[src/rtl/ysyx_22040365_ifu.sv]
// ysyx_22040365_ifu -- instruction fetch unit.
//
// Owns the PC and fetches one instruction at a time from instruction memory.
// The fetched word is held for decode with its PC until decode takes it.
// Execute can redirect the PC at any time outside IDLE/HALT. A fetch that is
// already in flight when a redirect arrives is flagged with `drop`, so its
// response is thrown away instead of being shown to decode.
//
// Ports:
//   clk, rst                 core clock, asynchronous active-high reset
//   imem_req_valid/ready     fetch request handshake, imem_addr = current pc
//   imem_rsp_valid/data      one response per accepted request
//   inst_valid/ready         decode handshake, inst/inst_pc held while valid
//   redirect_valid/pc        branch/jump target from execute
//   fetch_misalign           sticky misaligned-redirect flag
//
// Optional feature: YSYX_22040365_IFU_MISALIGN_EN
//   defined   - a redirect to a target that is not 4-byte aligned sets
//               fetch_misalign and parks the unit in HALT until reset.
//   undefined - redirect_pc[1:0] is forced to zero, there is no HALT state and
//               fetch_misalign is tied 0.
module ysyx_22040365_ifu #(
    parameter logic [63:0] RESET_PC = 64'h0000_0000_8000_0000
) (
    input  logic        clk,
    input  logic        rst,
    output logic        imem_req_valid,
    input  logic        imem_req_ready,
    output logic [63:0] imem_addr,
    input  logic        imem_rsp_valid,
    input  logic [31:0] imem_rsp_data,
    output logic        inst_valid,
    input  logic        inst_ready,
    output logic [31:0] inst,
    output logic [63:0] inst_pc,
    input  logic        redirect_valid,
    input  logic [63:0] redirect_pc,
    output logic        fetch_misalign
);

`ifdef YSYX_22040365_IFU_MISALIGN_EN
    typedef enum logic [2:0] {S_IDLE, S_REQ, S_WAIT, S_HOLD, S_HALT} state_t;
`else
    typedef enum logic [1:0] {S_IDLE, S_REQ, S_WAIT, S_HOLD} state_t;
`endif

    state_t      state;
    logic [63:0] pc;
    logic        drop;
    logic [63:0] redirect_tgt;

`ifdef YSYX_22040365_IFU_MISALIGN_EN
    logic redirect_mis;
    logic misalign_q;

    assign redirect_tgt   = redirect_pc;
    assign redirect_mis   = |redirect_pc[1:0];
    assign fetch_misalign = misalign_q;
`else
    // Low target bits are discarded: every PC is word aligned.
    logic redirect_lsb_unused;

    assign redirect_tgt        = {redirect_pc[63:2], 2'b00};
    assign redirect_lsb_unused = |redirect_pc[1:0];
    assign fetch_misalign      = 1'b0;
`endif

    assign imem_addr = pc;

    always_ff @(posedge clk or posedge rst) begin
        if (rst) begin
            state          <= S_IDLE;
            pc             <= RESET_PC;
            drop           <= 1'b0;
            imem_req_valid <= 1'b0;
            inst_valid     <= 1'b0;
            inst           <= '0;
            inst_pc        <= '0;
`ifdef YSYX_22040365_IFU_MISALIGN_EN
            misalign_q     <= 1'b0;
`endif
        end else begin
            unique case (state)
                S_IDLE: begin
                    state          <= S_REQ;
                    imem_req_valid <= 1'b1;
                end
                S_REQ: begin
                    if (redirect_valid) pc <= redirect_tgt;
                    if (imem_req_ready) begin
                        // A request accepted in the redirect cycle still
                        // carries the old pc, so its response is stale.
                        if (redirect_valid) drop <= 1'b1;
                        state          <= S_WAIT;
                        imem_req_valid <= 1'b0;
                    end
                end
                S_WAIT: begin
                    if (redirect_valid) begin
                        pc <= redirect_tgt;
                        if (imem_rsp_valid) begin
                            drop           <= 1'b0;
                            state          <= S_REQ;
                            imem_req_valid <= 1'b1;
                        end else begin
                            drop <= 1'b1;
                        end
                    end else if (imem_rsp_valid) begin
                        if (drop) begin
                            drop           <= 1'b0;
                            state          <= S_REQ;
                            imem_req_valid <= 1'b1;
                        end else begin
                            inst       <= imem_rsp_data;
                            inst_pc    <= pc;
                            inst_valid <= 1'b1;
                            state      <= S_HOLD;
                        end
                    end
                end
                S_HOLD: begin
                    // A redirect wins over a same-cycle consume: no pc+4.
                    if (redirect_valid || inst_ready) begin
                        pc             <= redirect_valid ? redirect_tgt : pc + 64'd4;
                        inst_valid     <= 1'b0;
                        state          <= S_REQ;
                        imem_req_valid <= 1'b1;
                    end
                end
`ifdef YSYX_22040365_IFU_MISALIGN_EN
                S_HALT: begin
                end
`endif
                default: state <= S_IDLE;
            endcase

`ifdef YSYX_22040365_IFU_MISALIGN_EN
            // Misaligned redirect overrides the normal transition chosen above.
            if (redirect_valid && redirect_mis &&
                (state == S_REQ || state == S_WAIT || state == S_HOLD)) begin
                state          <= S_HALT;
                misalign_q     <= 1'b1;
                imem_req_valid <= 1'b0;
                inst_valid     <= 1'b0;
                drop           <= (state == S_REQ && imem_req_ready) ||
                                  (state == S_WAIT && !imem_rsp_valid);
            end
`endif
        end
    end

endmodule
[config.mk]
export PLATFORM = asap7
export DESIGN_NAME = ysyx_22040365_ifu
export DESIGN_NICKNAME = d
export VERILOG_FILES = /design/src/rtl/ysyx_22040365_ifu.sv
export SDC_FILE = /design/constraint.sdc
export NUM_CORES = 1
export LEC_CHECK = 0
export BUFFER_PORTS_ARGS = -buffer_cell BUFx4_ASAP7_75t_R
export CAP_MARGIN = 25
export CORE_MARGIN = 1.2
export CORE_UTILIZATION = 45
export CORNER = WC
export DETAILED_ROUTE_END_ITERATION = 7
export GPL_ROUTABILITY_DRIVEN = 0
export PLACE_DENSITY = 0.7
export SYNTH_ARGS = -nofsm -noshare
export SYNTH_HDL_FRONTEND = slang
export SYNTH_SLANG_ARGS = --single-unit
[constraint.sdc]
# times in ps, capacitances in fF
create_clock -name clk -period 1030 [get_ports clk]
set_input_delay 0 -clock clk [delete_from_list [all_inputs] [get_ports clk]]
set_output_delay 0 -clock clk [all_outputs]
set_load 5 [all_outputs]
======== After elaboration in Yosys (flattened, before gate mapping) ========
Index checks and enable logic that the tools add are counted.
W data, S select, Z words.
storage, ports and cells
  flip-flop bits (word level) ............. 165
  bits in latches ......................... 0
  bits in writable memories ............... 0
  memory bits (read-only) ................. 0
  input bits .............................. 102
  output and inout port bits .............. 163
  logic and storage cells ................. 63
  memories ................................ 0
cells by class
  add/subtract/negate cells ............... 1
  multiply operators ...................... 0
  div/mod/pow operators ................... 0
  order comparisons ....................... 0
  equality and inequality tests ........... 12
  shift-type cells ........................ 0
  mux-type cells .......................... 29
  bitwise gates (word level) .............. 2
  reductions and logical operators ........ 12
operators with widths
  kind                     number
  $mux W64                 3
  $pmux W64 S2             1
  $add A64 B3 Y64 const B  1
  $mux W1                  15
  $mux W2                  6
  $ne A2 B2 Y1 const B     6
  $reduce_and A4 Y1        3
  $pmux W2 S4              1
  $ne A3 B3 Y1 const B     2
  $reduce_and A3 Y1        2
  $reduce_bool A2 Y1       3
  $reduce_and A5 Y1        1
  $eq A2 B2 Y1 const B     2
  $pmux W1 S2              2
  $pmux W1 S4              1
  $eq A2 B1 Y1 const B     1
  $logic_not A2 Y1         1
  $ne A2 B1 Y1 const B     1
  $not A1 Y1               2
  $reduce_or A2 Y1         1
  $logic_or A1 B1 Y1       1

======== Logic depth before layout (Yosys ltp) ========
Gate-level depths: netlist (run 1).
  word-level depth ........................ 4
  depth in mapped cells ................... 9
  gate-level depth less buffers ........... 5

======== Least setup slack after synthesis (run 1) ========
Ideal clock, no wire load.
  path type ............................... register to register
  from .................................... register pc[6] (netlist: imem_addr[6])
  to ...................................... register pc[47] (netlist: imem_addr[47])
  arrival time ............................ 568.9 ps
  required time ........................... 1019.1 ps
  slack ................................... 450.2 ps
  stages on the path, launching flop included .. 9
  buffers on the path ..................... 3
  cells stage by stage .................... DFFASRHQNx1 > OR5x1 > OR5x1 > BUFx3 > OR4x1 > BUFx6f > OR4x1 > OA211x2 > BUFx3
between the ends
  longest elaborated chain between the ends .. 4
RTL lines
  element                   RTL line  source
  start: declaration        48        logic [63:0] pc;
  start signal: assignment  89        if (redirect_valid) pc <= redirect_tgt;
  start signal: assignment  100       pc <= redirect_tgt;
  start signal: assignment  124       pc <= redirect_valid ? redirect_tgt : pc + 64'd4;
  $add A64 B3 Y64           124
  $mux W64                  124
  $mux W64                  123       if (redirect_valid || inst_ready) begin
  $pmux W64 S2              83        unique case (state)
No other way between the ends. The select of a mux whose other input is x is not followed.
A chain may end at the register's enable or synchronous reset.

======== Worst setup path in the final report (run 1) ========
  from .................................... register pc[6] (netlist: imem_addr[6])
  to ...................................... register pc[42] (netlist: imem_addr[42])
Same word-level chain as after synthesis.

==> results of run 1 <==
-- routing by layer --
metal	share of wire, %	up-vias	track usage (%)
M5	4.6	0	3.74
M1	-	4525	-
M3	48	955	22.7
M4	11	166	3.20
M7	0	-	0
M6	0	0	0
M2	37	6750	26.9
-- timing repair --
action                                  in CTS  in global routing
gates resized for setup                      0                  0
hold buffers                               297                 23
endpoints found under the hold margin      161                 16
endpoints found under the setup margin       0                  0
-- sequential cells by signal, indices dropped and copies added (netlist names) --
register        count
imem_addr          62
inst_pc            62
inst               32
state               2
drop                1
imem_req_valid      1
inst_valid          1
-- kinds of logic after synthesis --
kind of cell | count (synthesis)
AO/OA/AOI/OAI | 282
XOR/XNOR | 1
buffers and inverters | 268
flip-flops | 161
other | 2
AND/OR/NAND/NOR | 265
-- worst min-delay path by stage --
stage	startpoint	to	slack, ps	cells past startpoint
2_1_floorplan	redirect_pc[5]	imem_addr[5]	10	2
3_3_place_gp	redirect_pc[22]	imem_addr[22]	50	3
3_5_place_dp	redirect_pc[22]	imem_addr[22]	50	3
4_1_cts	redirect_valid	drop	-46	3
5_1_grt	rst	imem_addr[33]	0.08	5
6_report	rst	imem_addr[20]	4	5
-- metrics by stage --
step | cell area [um2] | utilization (%) | hold WS, ps | total power (uW) | std cells
after detailed placement | 164 | 56.5 | 50.3 | 821 | 1444
after global placement | 164 | 56.5 | 49.8 | 818 | 1444
after global routing | 193 | 66.3 | 0.0762 | 1020 | 1795
after CTS | 192 | 65.8 | -45.6 | 986 | 1772
after floorplan | 140 | - | 9.76 | 666 | 1143
final | 193 | 66.3 | 4.50 | 988 | 1795
-- cell usage in the layout, fill, tap and decap left out, types with 17 or more instances in the layout --
master,n
BUFx2,327
OR3x1,136
BUFx10,17
DFFASRHQNx1,161
OR2x2,26
TIEHIx1,161
AND2x2,19
AO21x1,48
OAI21x1,25
INVx1,172
OA21x2,114
BUFx4,258
OA211x2,19
AOI22x1,22
OR4x1,26
-- critical path, stage by stage, from the launching register on --
cell and delay [ps]:
DFFASRHQNx1 118, OR5x1 107, OR5x1 74, BUFx2 80, OR4x1 114, BUFx2 87
OR5x1 80, OA211x2 59, BUFx2 31
-- area by class of cell --
cell class	instances	area [um2]
Fill cell	1552	98.0
Sequential cell	161	61.0
Multi-Input combinational cell	548	57.5
Timing Repair Buffer	589	50.6
Inverter	174	7.68
Tie cell	166	7.26
Clock buffer	19	3.75
Tap cell	126	3.67
Clock inverter	12	1.65
-- cells in the mapped netlist --
library cell and number:
AO211x2 1, TIEHIx1 1, AOI221x1 6, OA22x2 4, BUFx3 7, NAND2x1 8, BUFx6f 1, OA211x2 19
INVx1 174, NOR2x1 14, AO22x1 5, AOI21x1 6, OR3x1 136, OA31x2 6, TIELOx1 1, AND5x1 12
OR4x1 26, OAI22x1 16, AOI211x1 3, OA221x2 3, OA21x2 114, AOI22x1 22, AO221x1 2, AND3x1 6
DFFASRHQNx1 161, XNOR2x2 1, AND4x1 4, OAI21x1 25, NOR3x1 1, BUFx2 86, OR5x1 13, AND2x2 19
AO21x1 50, OR2x2 26
-- where the power goes --
group | switching, uW | total, uW | internal [uW] | leakage (uW)
registers | 48.8 | 296 | 247 | 0.391
clock network | 61.1 | 126 | 65.1 | 0.0980
logic | 304 | 566 | 260 | 1.49
==> results by group, run 1 <==
STA
  • Slew headroom: 16.2%
  • Fin crit share: 74.5%
  • Setup ws final: 262 ps
  • Hold Fails Final Rpt: 0
  • Minimum clock period: 768 ps
  • Achievable Freq: 1300 MHz
  • Slew @ Worst Pin: 268 ps
  • Worst Skew: 11.9 ps
  • Final Setup Violations: 0
  • TNS Setup: 0 ps
  • RSZ-0062 raised after global routing: false
  • Max Slew Vio Count: 0

Worst setup path
  • CP Launch Point: imem_addr[6]
  • Critical Path RT: 1148 ps
  • Worst setup EP type: register
  • Worst-path maximum fanout: 27
  • Critical Path Start Type: register
  • Worst Reg-to-Reg Cells: 8
  • Crit Path Class: reg -> reg
  • Reg2reg end: imem_addr[42]
  • R2R Setup Slk: 262 ps
  • CP arrival: 886 ps
  • R2R Path Start: imem_addr[6]
  • Critical Path End: imem_addr[42]

Clock network
  • Clock-pin slew on the worst setup and hold paths: 29 ps
  • TritonCTS clock tree: built
  • Setup Buffers After CTS: 0
  • CTS max path bufs: 2
  • Clk sinks: 161
  • CTS root buf: BUFx4
  • H-tree depth: 4
  • Cts bufs inserted: 17
  • Worst skew pair latency: 130 ps

GRT
  • Vias in the first global route: 11200
  • Total track usage: 11.5%
  • Total grt overflow: 0
  • Pin count of the biggest net entering global routing: 98
  • First-pass GRT wire length: 5.77 mm

Synth
  • Simple-Gate Fraction of Synth Area: 18.3%
  • Adder-cell share of the synthesized area: 0%
  • Largest family of logic cells by synthesized area: compound AO/OA/AOI/OAI gates
  • Avg Inst Size Synth: 0.136 um2
  • Post-synthesis xor/xnor area fraction: 0.120%
  • FF+latch count, synth: 161
  • Unique masters post-synth: 34
  • Post-synthesis compound-gate area fraction: 24.7%
  • Post-synth top area share: 45.8%
  • Area of the mapped netlist: 133 um2
  • Cell taking the most area after synthesis: DFFASRHQNx1
  • Synth Warn #: 1
  • Seq/Total Area, Yosys: 45.8%
  • Mapped Cells: 979
  • Ranking of synthesized cells by area: DFFASRHQNx1 46%, OR3x1 8.9%, OA21x2 8.7%

Power
  • Pwr dens: 5110 mW/mm2
  • Leakage: 1.98 uW
  • Maximum VDD drop: 0.00205 V

Outcome
  • Outcome: complete, no violations

Finish
  • N_diodes: 0
  • Nets@finish: 1759
  • Layout cell share with drive strength beyond 1: 49.0%
  • Area Overhead vs Synth: 45.0%

Place
  • Setup slack at placement: 304 ps
  • HPWL after DPL: 2.42 mm
  • Port Buf Inserts: 257

Drt
  • Vias per inst: 6.91
  • Antenna Nets Post-Route: 0
  • Routed len/inst: 2.08 um
  • DR iter-0 viols: 290
  • M3 Routed Length: 1.79 mm
  • Wl on M2: 1.37 mm
  • Final wirelength: 3.74 mm
  • Drt pass-1 iters: 4
  • Post-route DRC violation count: 0
  • DR WL M4: 405 um
  • Vias: 12400

Die
  • Die width: 19.6 um
  • Core area: 291 um2
  • Rows: 63
  • Die Y: 19.6 um
  • Die area: 384 um2
  • Initial core utilization: 45.8%
  • I/O pins: 265

Min path
  • HP Class: in -> async

Job
  • Max cap viols: 0
Note: power is estimated with default switching activity, not from simulation.
==> inputs of run 2 (changes only) <==
Clock period 1030 ps to 737 ps, I/O delays scaled along.
==> results by group, run 2 (synthesis gave the netlist of run 1 again) <==
Outcome
  • Outcome: complete, no violations

Worst setup path
  • CP max-delay cell: OR4x1
  • CP delay by family, top: simple AND/OR/NAND/NOR gates
  • Worst-path maximum fanout: 12
  • Critical Path RT: 855 ps
  • Worst setup EP type: register
  • Crit-path cells: OR5x1 -> OR5x1 -> OR4x1 -> BUFx2 -> OR3x1 -> OA211x2 -> BUFx2
  • Critical Path Start Type: register
  • Max incr delay on CP: 122 ps
  • Worst path buffer plus inverter count: 2
  • Crit Path Class: reg -> reg
  • CP arrival: 783 ps

GRT
  • Pin count of the biggest net entering global routing: 98
  • M2 capacity usage during global routing: 26.5%
  • Most Crowded Layer GR: M2
  • M4 Usage GRT: 3.25%
  • Vias in the first global route: 11200
  • First-pass GRT wire length: 5.74 mm
  • Total track usage: 11.4%
  • Routing usage on M3: 23.1%
  • Total grt overflow: 0

Die
  • Die Y: 19.6 um
  • Die area: 384 um2
  • Rows: 63
  • Die width: 19.6 um
  • Core area: 291 um2
  • I/O pins: 265
  • Initial core utilization: 45.8%

STA
  • Fin Hold WS: 6.13 ps
  • Achievable Freq: 1500 MHz
  • RSZ-0062 raised after global routing: false
  • Minimum clock period: 666 ps
  • Max Slew Vio Count: 0
  • Final Setup Violations: 0
  • Hold Fails Final Rpt: 0
  • Slew @ Worst Pin: 257 ps
  • Worst Skew: 9.39 ps
  • Fin crit share: 90.3%
  • Slew headroom: 19.6%
  • TNS Setup: 0 ps

Clock network
  • CTS root buf: BUFx4
  • Cts bufs inserted: 17
  • Worst skew pair latency: 127 ps
  • Setup Buffers After CTS: 0
  • H-tree depth: 4
  • Clk sinks: 161
  • CTS max path bufs: 2
  • Clock-pin slew on the worst setup and hold paths: 25 ps
  • TritonCTS clock tree: built

Power
  • Pwr dens: 7110 mW/mm2
  • Overall power: 1370 uW
  • Leakage: 1.99 uW
  • Maximum VDD drop: 0.00287 V

Drt
  • Post-route DRC violation count: 0
  • Vias per inst: 6.90
  • DR iter-0 viols: 393
  • Vias: 12400
  • Drt pass-1 iters: 4
  • Final wirelength: 3.73 mm
  • Routed len/inst: 2.07 um
  • Antenna Nets Post-Route: 0

Place
  • HPWL after DPL: 2.47 mm
  • Port Buf Inserts: 257

Finish
  • N_diodes: 0
  • Fillers: 1538
  • Most frequent cells in the layout: 331 x BUFx2, 258 x BUFx4, 172 x INVx1
  • Area Overhead vs Synth: 45.0%
  • Nets@finish: 1764
  • Layout cell share with drive strength beyond 1: 49.1%
  • Commonest non-fill, non-tap cell in the layout: BUFx2

Job
  • Max cap viols: 0

Min path
  • HP Class: in -> reg
[run 2: power breakdown]
part	total, uW	internal, uW	switching, uW	leakage, uW
Clock	169	87.7	81.2	0.0918
Sequential	413	345	67.1	0.391
Combinational	793	363	428	1.51
Total	1370	796	576	1.99
[run 2: worst paths after layout]
| check | from | endpoint | slack, ps | cells past startpoint |
|---|---|---|---|---|
| setup reg to reg | imem_addr[28] | imem_addr[41] | 71 | 7 |
| min in group asynchronous | rst | imem_addr[33] | 12 | 5 |
| hold reg to reg | imem_addr[28] | imem_addr[28] | 98 | 1 |
| setup / recovery | imem_addr[28] | imem_addr[41] | 71 | 7 |
| hold / removal | redirect_pc[14] | imem_addr[14] | 6 | 5 |
| max in group asynchronous | rst | imem_addr[11] | 510 | 6 |
[run 2: area by class of cell]
class / instances / area (um2) / area share, %
Sequential cell: 161 / 61.0 / 31.6
Multi-Input combinational cell: 548 / 57.5 / 29.8
Timing Repair Buffer: 594 / 51.1 / 26.4
Inverter: 174 / 7.71 / 3.99
Tie cell: 166 / 7.26 / 3.76
Clock buffer: 21 / 3.76 / 1.95
Tap cell: 126 / 3.67 / 1.90
Clock inverter: 11 / 1.21 / 0.626
[run 2: worst min-delay path: cells and delay by family]
| kind | cells | cell delay (ps) |
|---|---|---|
| compound gates | 2 | 52 |
| buf+inv | 3 | 74 |
[run 2: repair_timing]
action	in CTS	in global routing
hold buffers	297	21
resized for setup	0	0
endpoints found under the hold margin	189	13
[run 2: through the flow]
| stage | utilization [%] | setup slack [ps] | area [um2] | cells |
|---|---|---|---|---|
| after CTS | 65.8 | 74.8 | 192 | 1780 |
| after global routing | 66.4 | 55.7 | 193 | 1801 |
| final | 66.4 | 71.3 | 193 | 1801 |
| after global placement | 56.7 | 109 | 165 | 1451 |
| after detailed placement | 56.7 | 104 | 165 | 1451 |
| after floorplan | - | 157 | 140 | 1143 |
[run 2: metal layers]
| layer | vias to the layer above | wire length (um) |
|---|---|---|
| M1 | 4536 | - |
| M2 | 6738 | 1360 |
| M3 | 973 | 1810 |
| M4 | 171 | 411 |
| M5 | 0 | 156 |
| M6 | 0 | 0 |
| M7 | - | 0 |
==> inputs of run 3 (changes only) <==
Settings changed: CORE_UTILIZATION 45 to 40, PLACE_DENSITY 0.7 to 0.66.
Clock period 737 ps to 590 ps, I/O delays scaled along.
==> results by group, run 3 (synthesis gave the netlist of run 1 again) <==
Outcome
  • Outcome: complete, no violations

Power
  • Reg power frac: 28.5%
  • Sw power: 739 uW
  • Clock power share: 13.0%
  • Sw Ratio: 42.1%
  • Comb power frac: 58.5%
  • Maximum VDD drop: 0.00279 V
  • Int Power: 1020 uW
  • Leakage: 2.05 uW
  • Pwr dens: 8920 mW/mm2

Job
  • Max cap viols: 0

Min path
  • Hold_sp: redirect_pc[38]
  • Hold Path Depth: 5
  • HP Class: in -> reg
  • Hold Path Sink: imem_addr[38]

Finish
  • Final instance area: 197 um2
  • Most frequent cells in the layout: 352 x BUFx2, 258 x BUFx4, 171 x INVx1
  • Area Overhead vs Synth: 47.8%
  • Nets@finish: 1793
  • N_diodes: 0
  • Fillers: 1757
  • Commonest non-fill, non-tap cell in the layout: BUFx2
  • Layout cell share with drive strength beyond 1: 50.1%
  • Final Non-Filler Cells: 1838

STA
  • RSZ-0062 raised after global routing: false
  • Max Slew Vio Count: 0
  • Slew headroom: 31.9%
  • Achievable Freq: 1730 MHz
  • Hold Fails Final Rpt: 0
  • Fin Hold WS: 9.23 ps
  • Slew @ Worst Pin: 218 ps
  • Final Setup Violations: 0
  • Minimum clock period: 579 ps
  • Fin crit share: 98.2%
  • Worst Skew: 10.0 ps
  • TNS Setup: 0 ps

GRT
  • Pin count of the biggest net entering global routing: 98
  • Vias in the first global route: 11200
  • Total track usage: 10.7%
  • Total grt overflow: 0
  • First-pass GRT wire length: 5.95 mm

Worst setup path
  • CP max-delay cell: DFFASRHQNx1
  • Most used cell, CP: BUFx2
  • CP delay by family, top: simple AND/OR/NAND/NOR gates
  • Worst path buffer plus inverter count: 4
  • Worst-path maximum fanout: 22
  • R2R Setup Slk: 11 ps
  • Worst setup EP type: register
  • Worst Reg-to-Reg Cells: 9
  • Reg2reg end: imem_addr[27]
  • Crit Path Class: reg -> reg
  • Critical Path Start Type: register
  • R2R Path Start: imem_addr[12]
  • CP arrival: 697 ps
  • Crit-path cells: OR4x1 -> OR5x1 -> BUFx3 -> OR3x1 -> BUFx2 -> OAI22x1 -> BUFx2 -> AOI22x1 -> BUFx2
  • Critical Path RT: 707 ps
  • Max incr delay on CP: 108 ps

Die
  • I/O pins: 265
  • Rows: 67
  • Die area: 426 um2
  • Die Y: 20.7 um
  • Core area: 329 um2
  • Die width: 20.7 um
  • Initial core utilization: 40.5%

Drt
  • Drt pass-1 iters: 4
  • Vias: 12500
  • Vias per inst: 6.78
  • Final wirelength: 3.85 mm
  • Routed len/inst: 2.09 um
  • Post-route DRC violation count: 0
  • Antenna Nets Post-Route: 0
  • DR iter-0 viols: 278

Clock network
  • Clock-pin slew on the worst setup and hold paths: 29 ps
  • Clk sinks: 161
  • Worst skew pair latency: 128 ps
  • Cts bufs inserted: 17
  • H-tree depth: 4
  • Setup Buffers After CTS: 0
  • CTS root buf: BUFx4
  • TritonCTS clock tree: built
  • CTS max path bufs: 2

Place
  • Port Buf Inserts: 257
  • Placed instance count: 1482
  • HPWL after DPL: 2.59 mm
  • DP Area: 167 um2
-- run 3: changes by cell type in the layout (fill, tap and decap cells not counted), moves of 2 or more --
cell / delta
INVx4: -2
INVx6: +2
BUFx6f: +6
BUFx2: +21
CKINVDCx5p33: +2
INVx3: -2
INVx8: +2
-- run 3: power groups by stage --
stage / Combinational, uW / Sequential, uW / Clock (uW)
2_1_floorplan: 661 / 500 / 0
3_3_place_gp: 948 / 503 / 0
3_5_place_dp: 951 / 505 / 0
4_1_cts: 1020 / 499 / 231
5_1_grt: 1070 / 507 / 239
6_report: 1030 / 500 / 229
-- run 3: repair_timing --
item | in CTS | in global routing
endpoints found under the hold margin | 171 | 11
setup endpoints to repair | 0 | 8
hold buffers | 305 | 19
-- run 3: layout make-up --
| class | count | area, um2 | share of cell area (%) |
|---|---|---|---|
| inverter | 174 | 7.73 | 3.92 |
| timing repair buffer | 623 | 53.7 | 27.2 |
| multi-input combinational | 548 | 57.6 | 29.2 |
| clock inverter | 13 | 2.06 | 1.04 |
| tap | 134 | 3.91 | 1.98 |
| clock buffer | 19 | 3.75 | 1.90 |
| tie | 166 | 7.26 | 3.69 |
| sequential | 161 | 61.0 | 31.0 |
-- run 3: routing by layer --
layer	global-route usage (%)	up-vias	routed length, um
M1	-	4594	-
M6	0	0	0
M3	20.6	923	1800
M5	3.02	2	163
M4	2.83	176	413
M7	0	-	0
M2	26.1	6766	1470
-- run 3: worst min-delay path, cell delays in order --
cell and delay [ps]:
BUFx2 20, BUFx4 31, BUFx2 24, OR2x2 25
OA211x2 32
-- run 3: through the flow --
stage                     utilization (%)  worst slack, ps  power (uW)
after floorplan                         -             10.2        1160
after global placement               50.8             46.1        1450
after detailed placement             50.8             43.0        1460
after CTS                            59.4             4.92        1750
after global routing                 59.8             3.34        1810
final                                59.8             10.5        1760
-- run 3: worst max path at each step --
stage / start / end / cells after the start
floorplan: imem_addr[6] / imem_addr[47] / 8
global placement: imem_addr[12] / imem_addr[36] / 6
detailed placement: imem_addr[12] / imem_addr[36] / 6
CTS: imem_addr[10] / imem_addr[27] / 9
global route: imem_addr[10] / imem_addr[42] / 7
finish: imem_addr[12] / imem_addr[27] / 9
